`src/rtl/xor_gate_pkg.sv`:
```
// -----------------------------------------------------------------------------
// xor_gate_pkg
//   Shared constants and helpers for the xor_gate block.
//
//   DEF_WIDTH  : default operand/result width of xor_gate.
//   DEF_CNT_W  : default width of the saturating mismatch counter.
//   sat_max    : all-ones value for a counter of a given width.
//   sat_step   : next value of an unsigned saturating up-counter.
// -----------------------------------------------------------------------------
package xor_gate_pkg;

  localparam int DEF_WIDTH = 1;
  localparam int DEF_CNT_W = 8;

  // Largest value a counter of CNT_W bits can hold (all ones).
  function automatic logic [31:0] sat_max(input int cnt_w);
    logic [31:0] max_v;
    max_v = '0;
    for (int i = 0; i < cnt_w && i < 32; i++) begin
      max_v[i] = 1'b1;
    end
    return max_v;
  endfunction

  // Unsigned saturating increment: returns cur+1 unless cur is already
  // at max_v, in which case it returns cur unchanged.
  function automatic logic [31:0] sat_step(input logic [31:0] cur,
                                           input logic [31:0] max_v);
    logic [31:0] nxt;
    if (cur == max_v) begin
      nxt = cur;
    end else begin
      nxt = cur + 32'd1;
    end
    return nxt;
  endfunction

endpackage : xor_gate_pkg

```
`src/rtl/xor_sat_counter.sv`:
```
// -----------------------------------------------------------------------------
// xor_sat_counter
//   Unsigned up-counter that saturates at all ones instead of wrapping.
//
//   Parameters
//     WIDTH : counter width in bits (>= 1, <= 32).
//   Ports
//     clk    in   1      rising-edge clock
//     rst_n  in   1      asynchronous active-low reset, clears count to 0
//     inc    in   1      count one on this edge (if not saturated)
//     count  out  WIDTH  current count
// -----------------------------------------------------------------------------
module xor_sat_counter
  import xor_gate_pkg::*;
#(
  parameter int WIDTH = DEF_CNT_W
) (
  input  logic             clk,
  input  logic             rst_n,
  input  logic             inc,
  output logic [WIDTH-1:0] count
);

  localparam logic [31:0] MAX_32 = sat_max(WIDTH);

  logic [WIDTH-1:0] count_reg;
  logic [WIDTH-1:0] count_next;
  logic [31:0]      count_ext;
  logic [31:0]      step_ext;

  // Do the saturating step in a fixed 32-bit domain so the helper can be
  // shared by any counter width; the upper bits are always zero.
  assign count_ext = 32'(count_reg);
  assign step_ext  = sat_step(count_ext, MAX_32);

  always_comb begin
    count_next = count_reg;
    if (inc) begin
      count_next = step_ext[WIDTH-1:0];
    end
  end

  always_ff @(posedge clk or negedge rst_n) begin
    if (!rst_n) begin
      count_reg <= '0;
    end else begin
      count_reg <= count_next;
    end
  end

  assign count = count_reg;

  // Upper bits of the 32-bit step are unused by construction when WIDTH < 32.
  logic unused_step;
  assign unused_step = ^step_ext;

endmodule : xor_sat_counter

```
`src/rtl/xor_gate.sv`:
```
// -----------------------------------------------------------------------------
// xor_gate
//   Bitwise XOR of two operands with a registered copy, registered parity,
//   a change-detect pulse and a saturating count of mismatching cycles.
//
//   Parameters
//     WIDTH : operand/result width (default DEF_WIDTH).
//     CNT_W : mismatch counter width (default DEF_CNT_W).
//   Ports
//     clk       in   1      rising-edge clock
//     rst_n     in   1      asynchronous active-low reset (synchronised
//                           externally; no synchroniser in this block)
//     a         in   WIDTH  first operand
//     b         in   WIDTH  second operand
//     y         out  WIDTH  combinational a ^ b, independent of clk/rst_n
//     y_q       out  WIDTH  y registered one cycle
//     parity_q  out  1      registered reduction XOR of y
//     toggle    out  1      high for one cycle after y_q changes value
//     diff_cnt  out  CNT_W  saturating count of edges with y nonzero
// -----------------------------------------------------------------------------
module xor_gate
  import xor_gate_pkg::*;
#(
  parameter int WIDTH = DEF_WIDTH,
  parameter int CNT_W = DEF_CNT_W
) (
  input  logic             clk,
  input  logic             rst_n,
  input  logic [WIDTH-1:0] a,
  input  logic [WIDTH-1:0] b,
  output logic [WIDTH-1:0] y,
  output logic [WIDTH-1:0] y_q,
  output logic             parity_q,
  output logic             toggle,
  output logic [CNT_W-1:0] diff_cnt
);

  logic [WIDTH-1:0] y_comb;
  logic [WIDTH-1:0] par_chain;

  // Per-bit XOR and a running parity chain; par_chain[WIDTH-1] is ^y.
  genvar gi;
  generate
    for (gi = 0; gi < WIDTH; gi++) begin : g_bit
      assign y_comb[gi] = a[gi] ^ b[gi];
      if (gi == 0) begin : g_first
        assign par_chain[gi] = y_comb[gi];
      end else begin : g_rest
        assign par_chain[gi] = par_chain[gi-1] ^ y_comb[gi];
      end
    end
  endgenerate

  assign y = y_comb;

  logic [WIDTH-1:0] y_q_reg;
  logic [WIDTH-1:0] y_q_next;
  logic             parity_reg;
  logic             parity_next;
  logic             toggle_reg;
  logic             toggle_next;
  logic             y_nonzero;

  // The toggle flag is computed from the value about to be loaded versus
  // the value currently held, so it rises in the same cycle y_q shows the
  // new value. Reset leaves y_q at 0, so the first load after reset pulses
  // only when it loads something nonzero.
  always_comb begin
    y_q_next    = y_comb;
    parity_next = par_chain[WIDTH-1];
    toggle_next = (y_comb != y_q_reg);
  end

  always_ff @(posedge clk or negedge rst_n) begin
    if (!rst_n) begin
      y_q_reg    <= '0;
      parity_reg <= 1'b0;
      toggle_reg <= 1'b0;
    end else begin
      y_q_reg    <= y_q_next;
      parity_reg <= parity_next;
      toggle_reg <= toggle_next;
    end
  end

  assign y_q      = y_q_reg;
  assign parity_q = parity_reg;
  assign toggle   = toggle_reg;

  assign y_nonzero = |y_comb;

  xor_sat_counter #(
    .WIDTH (CNT_W)
  ) u_cnt (
    .clk   (clk),
    .rst_n (rst_n),
    .inc   (y_nonzero),
    .count (diff_cnt)
  );

endmodule : xor_gate

```
`config.mk`:
```
export PLATFORM = ihp-sg13g2
export DESIGN_NAME = xor_gate
export DESIGN_NICKNAME = d
export VERILOG_FILES = /design/src/rtl/xor_gate_pkg.sv /design/src/rtl/xor_sat_counter.sv /design/src/rtl/xor_gate.sv
export SDC_FILE = /design/constraint.sdc
export NUM_CORES = 1
export LEC_CHECK = 0
export ABC_AREA = 1
export BUFFER_PORTS_ARGS = -buffer_cell sg13g2_buf_2
export CAP_MARGIN = 15
export CORE_AREA = 18 18 81 84
export CTS_BUF_LIST = sg13g2_buf_16
export DETAILED_ROUTE_END_ITERATION = 6
export DIE_AREA = 0 0 99 102
export SLEW_MARGIN = 15
export SYNTH_ARGS = -nofsm -noshare
export SYNTH_HDL_FRONTEND = slang
export SYNTH_HIERARCHICAL = 1
export SYNTH_SLANG_ARGS = --single-unit
```
`constraint.sdc`:
```
create_clock -name clk -period 2.3 [get_ports clk]
set_input_delay 0.23 -clock clk [delete_from_list [all_inputs] [get_ports clk]]
set_output_delay 0.23 -clock clk [all_outputs]
set_load 0.01 [all_outputs]
```
Word-level counts from Yosys, hierarchy flattened
Cells that the tools add are included.

word-level totals
  output and inout bits = 12
  word-level logic and storage cells = 9
  register bits after elaboration = 10
  input bits = 4

cells by class
  add/subtract/negate cells = 1
  equality and inequality tests = 2
  bitwise gates (word level) = 2
  reductions and logical operators = 1

operators by type and width
  operator                                                        number
  8-bit by 1-bit adder with 8-bit output (second input constant)  1
  8-bit == test (second input constant)                           1
  2-bit AND reduction                                             1
  1-bit != test                                                   1
  1-bit inverter                                                  1
  1-bit XOR                                                       1

Logic depth before layout (Yosys ltp)
Gate-level depths: netlist of the first run.

  depth after elaboration = 3
  depth in mapped cells = 6
  gate-level depth less buffers = 6

By module
The synthesis of the first run kept the hierarchy.

by module, submodules not included
  module           instances  cells each  area an instance (um^2)  sequential area each (um^2)
  xor_sat_counter  1          50          767.5                    391.9
  xor_gate         1          13          179.6                    98.0

Least setup slack after synthesis of the first run
OpenSTA, ideal clock, no wires.

  kind = reg2reg
  start = register u_cnt.count_reg[0], in the netlist u_cnt/count[0]
  end = register u_cnt.count_reg[4], in the netlist u_cnt/count[4]
  buffers on the path = 0
  stages on the path, launching flop included = 7
  required time = 2181 ps
  setup slack = 1321 ps
  clock period less this slack = 979 ps
  arrival time = 860 ps
  setup time = 119 ps
  path through = dfrbpq_1 > nand2_2 > nor2_2 > nand4_1 > nand2_2 > nand2_1 > nand2_1

between the ends
  word-level cells in the longest chain between the ends = 3
  elaborated cells on any way between the ends = 4
  classes of those cells = add/sub (1); eq/ne (1); bitwise (1); reduce/logical (1)

RTL lines
  element                                                                                         RTL line               RTL
  start, declared                                                                                 xor_sat_counter.sv:26  logic [WIDTH-1:0] count_reg;
  start signal, assigned                                                                          xor_sat_counter.sv:47  count_reg <= count_next;
  parallel branches: the longest is 3 deep, another holds 8-bit by 1-bit adder with 8-bit output  --

Several ways; the timed one is not identified.
A chain may end at the register's enable or synchronous reset.

Worst setup path in the final report of the first run
  start = register u_cnt.count_reg[0], in the netlist u_cnt/count[0]
  end = register u_cnt.count_reg[0], in the netlist u_cnt/count[0]

The elaborated chain is that of the path after synthesis.

==> qor.txt, run 1 <==
Final setup violation count: 0
layout cell share with drive strength beyond 1: 25.9%
RSZ-0062 raised after global routing: no
relative slew slack: 87.2%
ratio of final minimum period to clock period: 49.0%
diodes inserted: 0
Mapped Avg Cell Area: 15.0 sq um
grt ovf: 0
first-pass GRT wire length: 2.83 mm
Tmin final: 1130 ps
VDD IR-drop max: 2300 uV
die area: 0.0101 sq mm
reg2reg start: u_cnt/count[0]
Avg Vias per Cell: 5.28
worst path arrival time: 1130 ps
cts repair resizes: 0
Hold Path Depth: 2
Setup CP Type: reg -> reg
hold path start: parity_q
Worst Skew: 0.167 ps
per-cell routed wire length: 19.9 um
CTS max path bufs: 2
register area share after synthesis: 51.7%
setup TNS: 0 ps
number of nets in the layout: 87
worst hold slack: 307 ps
drt drc: 0
antenna violations before repair: 0
post-synth top area share: 51.7%
worst hold path endpoint: toggle
clk sink count: 10
Initial Util: 23.6%
Port Buffers: 15
initial drt markers: 45
routability congestion estimate: 0.515
Synth cell types: 16
Hold WC Path Type: reg -> reg
total wire length: 1.61 mm
Placeable Area: 0.00401 sq mm
synthesis-to-layout area growth: 28.7%
number of max-cap violations: 0
crit path max fanout: 6
worst slew pin tran: 321 ps
Die W: 99 um
GR Util All Layers: 2.66%
root buffer cell: buf_16
via count: 428
Post-CTS Setup Bufs: 0
RR Endpoint: u_cnt/count[0]
TAP cells: 0
Worst setup EP type: flip-flop
vias in the first global route: 458
Worst-path clk slew: 20 ps
pin count of the biggest net entering global routing: 9
Clk Latency, worst-skew pair: 120 ps
top cells by area, synth: dfrbpq_1 52%, nand2_1 14%, nand3_1 7.7%, inv_1 4.6%, xnor2_1 4.6%
reg2reg setup slack: 1170 ps
Ys Warns: 4
count of state elements after synthesis: 10
CP required: 2300 ps
first-pass iteration count of the detailed router: 4
# hold bufs at CTS: 0
H-Tree Depth: 1
status: finished clean
Ports: 16
TritonCTS clock tree: done
max-fanout violation count: 0
count of final hold-check violations: 0
CP Launch Type: flip-flop
CP startpoint: u_cnt/count[0]
Synth Instances: 63
total CTS buffers: 3
site row count: 17
Yosys top cell by area: dfrbpq_1
R2R depth: 6
max reg flops: 8
ANT nets after route: 0
LEAKAGE: 0.181 uW
HPWL after DPL: 1.30 mm
die height: 102 um
PwrDens: 563 mW/mm^2
most common cell in the netlist: nand2_1
syn nets: 67
highest clock rate: 887 MHz
synthesized area: 947 sq um
top post-synthesis cells by count: 18 x nand2_1, 10 x dfrbpq_1, 8 x inv_1, 8 x nand3_1
Top FF cell, synth: dfrbpq_1
Final Slew Violations: 0
## logic make-up (layout without fill, tap and decap cells)
logic type	after synthesis	in the layout	share of synthesized area, %
and+or+nand+nor	36	36	32.6
DFF	10	10	51.7
buffers and inverters	10	28	6.13
xor gates and xnor gates	5	5	7.66
AOI/OAI and AO/OA	2	2	1.92
## through the flow
step / setup WS [ps] / util [%] / cell area [sq um] / power [uW] / instances
finish: 1170 / 30.4 / 1220 / 687 / 81
global route: 1040 / 30.4 / 1220 / 722 / 81
CTS: 1190 / 30.4 / 1220 / 693 / 81
detailed placement: 1200 / 27.0 / 1080 / 448 / 78
global placement: 1240 / 27.0 / 1080 / 446 / 78
floorplan: 1320 / - / 947 / 394 / 63
## critical path: stages, from the launching register on
cell	delay (ps)
dfrbpq_1	230
nand2_2	90
nor2_2	130
nand4_1	310
nand2_2	140
nand2_1	70
nand2_1	40
## placed cells by master (no fill, tap or decap)
master | synthesis | layout
inv_1 | 8 | 8
nor2b_1 | 1 | 1
nand3b_1 | 1 | 1
nand2_2 | 2 | 2
o21ai_1 | 1 | 1
nand2b_1 | 1 | 1
nor2_2 | 1 | 1
buf_1 | 2 | 2
nor3_1 | 1 | 1
dfrbpq_1 | 10 | 10
a21oi_1 | 1 | 1
xnor2_1 | 3 | 3
nand4_1 | 3 | 3
nand2_1 | 18 | 18
buf_2 | 0 | 15
buf_16 | 0 | 3
nand3_1 | 8 | 8
xor2_1 | 2 | 2
## how the worst max path moves through the flow
stage                                 to  slack (ps)  cells after the start
after detailed placement  u_cnt/count[0]        1200                      6
after CTS                 u_cnt/count[0]        1190                      6
final                     u_cnt/count[0]        1170                      6
after global routing      u_cnt/count[0]        1040                      6
after global placement    u_cnt/count[6]        1240                      7
after floorplan           u_cnt/count[4]        1320                      6
## area by class of cell
| type | instances | area [sq um] |
|---|---|---|
| inverter | 8 | 43.5 |
| clock buffer | 3 | 136 |
| timing repair buffer | 17 | 151 |
| multi-input combinational | 43 | 399 |
| sequential | 10 | 490 |
| fill | 271 | 2790 |
## where the power goes
group          internal [uW]  switching (uW)
sequential               292            38.5
combinational           59.1            56.0
clock                    189            51.9
## metal layers
metal / up-vias / wire length, um / track usage [%]
Metal5: - / 0 / 0
Metal3: 4 / 774 / 4.42
Metal1: 248 / - / -
Metal4: 0 / 21 / 0
Metal2: 176 / 815 / 6.39
Power figures use the tool's default switching activity.
==> run 2: changes to the inputs <==
==> constraint.sdc (replaced) <==
create_clock -name clk -period 0.95 [get_ports clk]
set_input_delay 0.095 -clock clk [delete_from_list [all_inputs] [get_ports clk]]
set_output_delay 0.095 -clock clk [all_outputs]
set_load 0.01 [all_outputs]
==> run 2 against run 1 <==
  * Combinational power grew to 2.9 times the previous value
  * Clock power is 150% higher
  * Via count is 6.8% higher
  * Largest cell class unchanged
  * Critical endpoint is now u_cnt/count[4]
==> qor.txt, run 2 (synthesized netlist as in run 1, its figures left out) <==
max-fanout violation count: 0 (unchanged)
TAP cells: 0 (unchanged)
relative slew slack: 93.1% (was 87.2%)
# hold bufs at CTS: 0 (unchanged)
Die W: 99 um (unchanged)
Port Buffers: 15 (unchanged)
vias in the first global route: 491 (was 458)
final instance area: 0.00132 sq mm (was 0.00122 sq mm)
most common cell after layout, fill and taps aside: nand2_1 (unchanged)
worst path arrival time: 870 ps (was 1130 ps)
diodes inserted: 0 (unchanged)
VDD IR-drop max: 12200 uV (was 2300 uV)
GR Util All Layers: 2.94% (was 2.66%)
Worst setup EP type: flip-flop (unchanged)
first-pass iteration count of the detailed router: 4 (unchanged)
H-Tree Depth: 1 (unchanged)
antenna violations before repair: 0 (unchanged)
via count: 457 (was 428)
Placeable Area: 0.00401 sq mm (unchanged)
cell family with most CP delay: simple AND/OR/NAND/NOR gates (unchanged)
die area: 0.0101 sq mm (unchanged)
Final Util: 32.8% (was 30.4%)
PwrDens: 1320 mW/mm^2 (was 563 mW/mm^2)
fill cell count: 285 (was 271)
HPWL after DPL: 1.44 mm (was 1.30 mm)
CTS max path bufs: 2 (unchanged)
count of final hold-check violations: 0 (unchanged)
Final Slew Violations: 0 (unchanged)
CP Launch Type: flip-flop (unchanged)
Hold WC Path Type: in -> async (was reg -> reg)
WP buf/inv: 2 (was 0)
TritonCTS clock tree: done (unchanged)
site row count: 17 (unchanged)
clk sink count: 10 (unchanged)
critical-path cell list: nand2_2 -> nor2_2 -> nand4_1 -> buf_2 -> buf_1 -> nand3_1 -> nand2_1 (was nand2_2 -> nor2_2 -> nand4_1 -> nand2_2 -> nand2_1 -> nand2_1)
layout cell share with drive strength beyond 1: 29.7% (was 25.9%)
ANT nets after route: 0 (unchanged)
CP startpoint: u_cnt/count[1] (was u_cnt/count[0])
LEAKAGE: 0.173 uW (was 0.181 uW)
post-route insts no fill: 91 (was 81)
grt ovf: 0 (unchanged)
Slowest-stage cell, CP: dfrbpq_2 (was nand4_1)
number of nets in the layout: 96 (was 87)
first-pass GRT wire length: 3.02 mm (was 2.83 mm)
Ports: 16 (unchanged)
synthesis-to-layout area growth: 38.9% (was 28.7%)
CP required: 950 ps (was 2300 ps)
routability congestion estimate: 0.498 (was 0.515)
worst slew pin tran: 172 ps (was 321 ps)
Initial Util: 23.6% (unchanged)
Avg Vias per Cell: 5.02 (was 5.28)
Setup CP Type: reg -> reg (unchanged)
setup ws final: 77.7 ps (was 1170 ps)
post-placement cell area: 0.00111 sq mm (was 0.00108 sq mm)
drt drc: 0 (unchanged)
total wire length: 1.86 mm (was 1.61 mm)
per-cell routed wire length: 20.4 um (was 19.9 um)
setup TNS: 0 ps (unchanged)
wl on Metal2: 912 um (was 815 um)
die height: 102 um (unchanged)
area of the multi-input gates: 399 sq um (unchanged)
reg2reg start: u_cnt/count[1] (was u_cnt/count[0])
Post-Place Worst Slack: 22.3 ps (was 1200 ps)
root buffer cell: buf_16 (unchanged)
Tmin final: 872 ps (was 1130 ps)
most frequent cells in the layout: 18 x nand2_1, 16 x buf_2, 9 x inv_1, 9 x buf_1, 8 x nand3_1 (was 18 x nand2_1, 15 x buf_2, 10 x dfrbpq_1)
RSZ-0062 raised after global routing: no (unchanged)
total CTS buffers: 3 (unchanged)
Clk Latency, worst-skew pair: 120 ps (about the same)
ratio of final minimum period to clock period: 91.8% (was 49.0%)
Metal4 WL: 5 um (was 21 um)
highest clock rate: 1150 MHz (was 887 MHz)
number of max-cap violations: 0 (unchanged)
crit path max fanout: 5 (was 6)
Seq. cell area: 497 sq um (was 490 sq um)
pin count of the biggest net entering global routing: 9 (unchanged)
status: finished clean (unchanged)
Worst-path clk slew: 20 ps (about the same)
max reg flops: 8 (unchanged)
routed wl Metal3: 938 um (was 774 um)
Final setup violation count: 0 (unchanged)
CP peak stage delay: 200 ps (was 310 ps)
placed cells: 81 (was 78)
initial drt markers: 19 (was 45)
Worst Skew: 0.346 ps (was 0.167 ps)
-- run 2: changes by cell type in the layout (fill, tap and decap cells not counted) --
cell and delta:
buf_1 +7, buf_2 +1, buf_8 +1, dfrbpq_1 -4
dfrbpq_2 +4, inv_1 +1
-- run 2: layer usage --
layer	up-vias	track usage [%]	share of wire, %
Metal1	262	-	-
Metal2	193	6.35	49
Metal3	2	5.46	51
Metal4	0	0	0.27
Metal5	-	0	0
-- run 2: final timing paths --
| path | end | slack (ps) | cells past startpoint |
|---|---|---|---|
| hold / removal | u_cnt/count[7] | 180 | 1 |
| hold reg to reg | u_cnt/count[3] | 310 | 2 |
| setup reg to reg | u_cnt/count[4] | 80 | 7 |
| min in group clk | toggle | 210 | 4 |
| setup / recovery | u_cnt/count[4] | 80 | 7 |
| max in group asynchronous | u_cnt/count[3] | 530 | 2 |
-- run 2: area by class of cell --
type                            count  share of cell area [%]
Clock buffer                        3                    10.3
Inverter                            8                    3.31
Sequential cell                    10                    37.8
Timing Repair Buffer               26                    17.8
Clock inverter                      1                   0.414
Multi-Input combinational cell     43                    30.3
-- run 2: power breakdown --
group / switching [uW] / internal (uW) / total (uW)
Clock: 137 / 462 / 600
Sequential: 80.6 / 719 / 800
Combinational: 163 / 173 / 336
-- run 2: what timing repair did --
action,CTS,global route
setup endpoints to repair,0,8
setup buffers,0,6
resized for setup,0,3
-- run 2: stage by stage --
stage	hold slack [ps]	power (uW)
2_1_floorplan	192	968
3_3_place_gp	294	1110
3_5_place_dp	300	1110
4_1_cts	183	1720
5_1_grt	188	1830
6_report	184	1730
==> run 3: changes to the inputs <==
--- a/config.mk
+++ b/config.mk
@@ -8,10 +8,14 @@
 export ABC_AREA = 1
 export BUFFER_PORTS_ARGS = -buffer_cell sg13g2_buf_2
 export CAP_MARGIN = 15
+export CELL_PAD_IN_SITES_DETAIL_PLACEMENT = 1
+export CELL_PAD_IN_SITES_GLOBAL_PLACEMENT = 2
 export CORE_AREA = 18 18 81 84
 export CTS_BUF_LIST = sg13g2_buf_16
+export CTS_CLUSTER_SIZE = 6
 export DETAILED_ROUTE_END_ITERATION = 6
 export DIE_AREA = 0 0 99 102
+export PLACE_DENSITY_LB_ADDON = 0.1
 export SLEW_MARGIN = 15
 export SYNTH_ARGS = -nofsm -noshare
 export SYNTH_HDL_FRONTEND = slang
==> constraint.sdc (replaced) <==
create_clock -name clk -period 0.95 [get_ports clk]
set_input_delay 0.0475 -clock clk [delete_from_list [all_inputs] [get_ports clk]]
set_output_delay 0.0475 -clock clk [all_outputs]
set_load 0.01 [all_outputs]
==> run 3 against run 2 <==
  * Power hardly changed
  * Clock skew about the same
  * Routed wire length grew 7.2%
  * First-iteration DRC count shrank 58%
  * Setup slack worse by 1.4 ps
==> qor.txt, run 3 (synthesized netlist as in run 1, its figures left out) <==
Placeable Area: 0.00401 sq mm (unchanged)
drt drc: 0 (unchanged)
worst path arrival time: 880 ps (was 870 ps)
H-Tree Depth: 1 (unchanged)
most frequent cells in the layout: 18 x nand2_1, 17 x buf_2, 14 x buf_1 (was 18 x nand2_1, 16 x buf_2, 9 x inv_1, 9 x buf_1, 8 x nand3_1)
Power Total: 1730 uW (about the same)
setup TNS: 0 ps (unchanged)
WP buf/inv: 2 (unchanged)
clk sink count: 10 (unchanged)
first-pass GRT wire length: 3.34 mm (was 3.02 mm)
most common cell after layout, fill and taps aside: nand2_1 (unchanged)
via count: 489 (was 457)
setup ws final: 76.3 ps (was 77.7 ps)
layout cell share with drive strength beyond 1: 28.1% (was 29.7%)
Tmin final: 874 ps (was 872 ps)
Port Buffers: 15 (unchanged)
per-cell routed wire length: 20.7 um (was 20.4 um)
Hold WC Path Type: in -> async (unchanged)
antenna violations before repair: 0 (unchanged)
critical-path cell list: nand2_1 -> nor2_2 -> nand4_1 -> buf_1 -> buf_1 -> nand3_1 -> nand2_1 (was nand2_2 -> nor2_2 -> nand4_1 -> buf_2 -> buf_1 -> nand3_1 -> nand2_1)
vias in the first global route: 551 (was 491)
Ports: 16 (unchanged)
CP required: 950 ps (about the same)
count of final hold-check violations: 0 (unchanged)
relative slew slack: 92.3% (was 93.1%)
RSZ-0062 raised after global routing: no (unchanged)
TAP cells: 0 (unchanged)
grt ovf: 0 (unchanged)
initial drt markers: 8 (was 19)
# hold bufs at CTS: 0 (unchanged)
Slowest-stage cell, CP: dfrbpq_2 (unchanged)
Final Util: 33.3% (was 32.8%)
first-pass iteration count of the detailed router: 2 (was 4)
ratio of final minimum period to clock period: 92.0% (was 91.8%)
Die W: 99 um (unchanged)
synthesis-to-layout area growth: 41.2% (was 38.9%)
worst hold slack: 171 ps (was 184 ps)
crit path max fanout: 4 (was 5)
total CTS buffers: 3 (unchanged)
max reg flops: 8 (unchanged)
total wire length: 1.99 mm (was 1.86 mm)
max-fanout violation count: 0 (unchanged)
highest clock rate: 1140 MHz (was 1150 MHz)
R2R depth: 7 (unchanged)
number of nets in the layout: 101 (was 96)
TritonCTS clock tree: done (unchanged)
Setup CP Type: reg -> reg (unchanged)
Worst setup EP type: flip-flop (unchanged)
VDD IR-drop max: 54400 uV (was 12200 uV)
pin count of the biggest net entering global routing: 8 (was 9)
PwrDens: 1300 mW/mm^2 (was 1320 mW/mm^2)
Clk Latency, worst-skew pair: 120 ps (about the same)
site row count: 17 (unchanged)
ANT nets after route: 0 (unchanged)
Initial Util: 23.6% (unchanged)
Worst-path clk slew: 20 ps (about the same)
GR Util All Layers: 3.08% (was 2.94%)
Avg Vias per Cell: 5.09 (was 5.02)
CP peak stage delay: 180 ps (was 200 ps)
Final setup violation count: 0 (unchanged)
cell family with most CP delay: simple AND/OR/NAND/NOR gates (unchanged)
Levels on crit path: 7 (unchanged)
Post-Place Worst Slack: 38.5 ps (was 22.3 ps)
die area: 0.0101 sq mm (unchanged)
diodes inserted: 0 (unchanged)
number of max-cap violations: 0 (unchanged)
root buffer cell: buf_16 (unchanged)
die height: 102 um (unchanged)
CTS max path bufs: 2 (unchanged)
Worst Skew: 0.682 ps (was 0.346 ps)
Final Slew Violations: 0 (unchanged)
HPWL after DPL: 1.58 mm (was 1.44 mm)
CP Launch Type: flip-flop (unchanged)
routability congestion estimate: 0.467 (was 0.498)
status: finished clean (unchanged)
worst slew pin tran: 193 ps (was 172 ps)
LEAKAGE: 0.166 uW (was 0.173 uW)
[run 3: cell count changes in the layout (fill, tap and decap cells not counted)]
cell / change
buf_1: +5
buf_2: +1
buf_8: -1
[run 3: area by class of cell]
type                       instances  area [sq um]
clock inverter                     1          5.44
fill                             299          2670
multi-input combinational         43           399
clock buffer                       3           136
timing repair buffer              31           256
inverter                           8          43.5
sequential                        10           497
[run 3: power breakdown]
group	switching (uW)	internal, uW	total (uW)
registers	31.8	718	750
logic	211	173	384
clock network	138	462	600
[run 3: path summary, 6_finish.rpt]
check / start / to / slack [ps]
max: u_cnt/count[3] / u_cnt/count[0] / 80
min: rst_n / u_cnt/count[7] / 170
max reg2reg: u_cnt/count[3] / u_cnt/count[0] / 80
min reg2reg: parity_q / toggle / 320
max in group asynchronous: rst_n / u_cnt/count[2] / 580
min in group clk: a / toggle / 170
[run 3: repair_timing]
| action | CTS | global route |
|---|---|---|
| endpoints found under the setup margin | 0 | 7 |
| setup buffers | 0 | 3 |
| resized for setup | 0 | 1 |
[run 3: metrics by stage]
stage / area, sq um / instances
floorplan: 954 / 63
global placement: 1170 / 89
detailed placement: 1170 / 89
CTS: 1310 / 93
global route: 1340 / 96
finish: 1340 / 96
[run 3: routing by layer]
metal / track usage (%) / vias to the layer above / wire length (um)
Metal5: 0 / - / 0
Metal4: 0 / 0 / 0
Metal3: 4.42 / 0 / 806
Metal2: 8.27 / 215 / 1180
Metal1: - / 274 / -
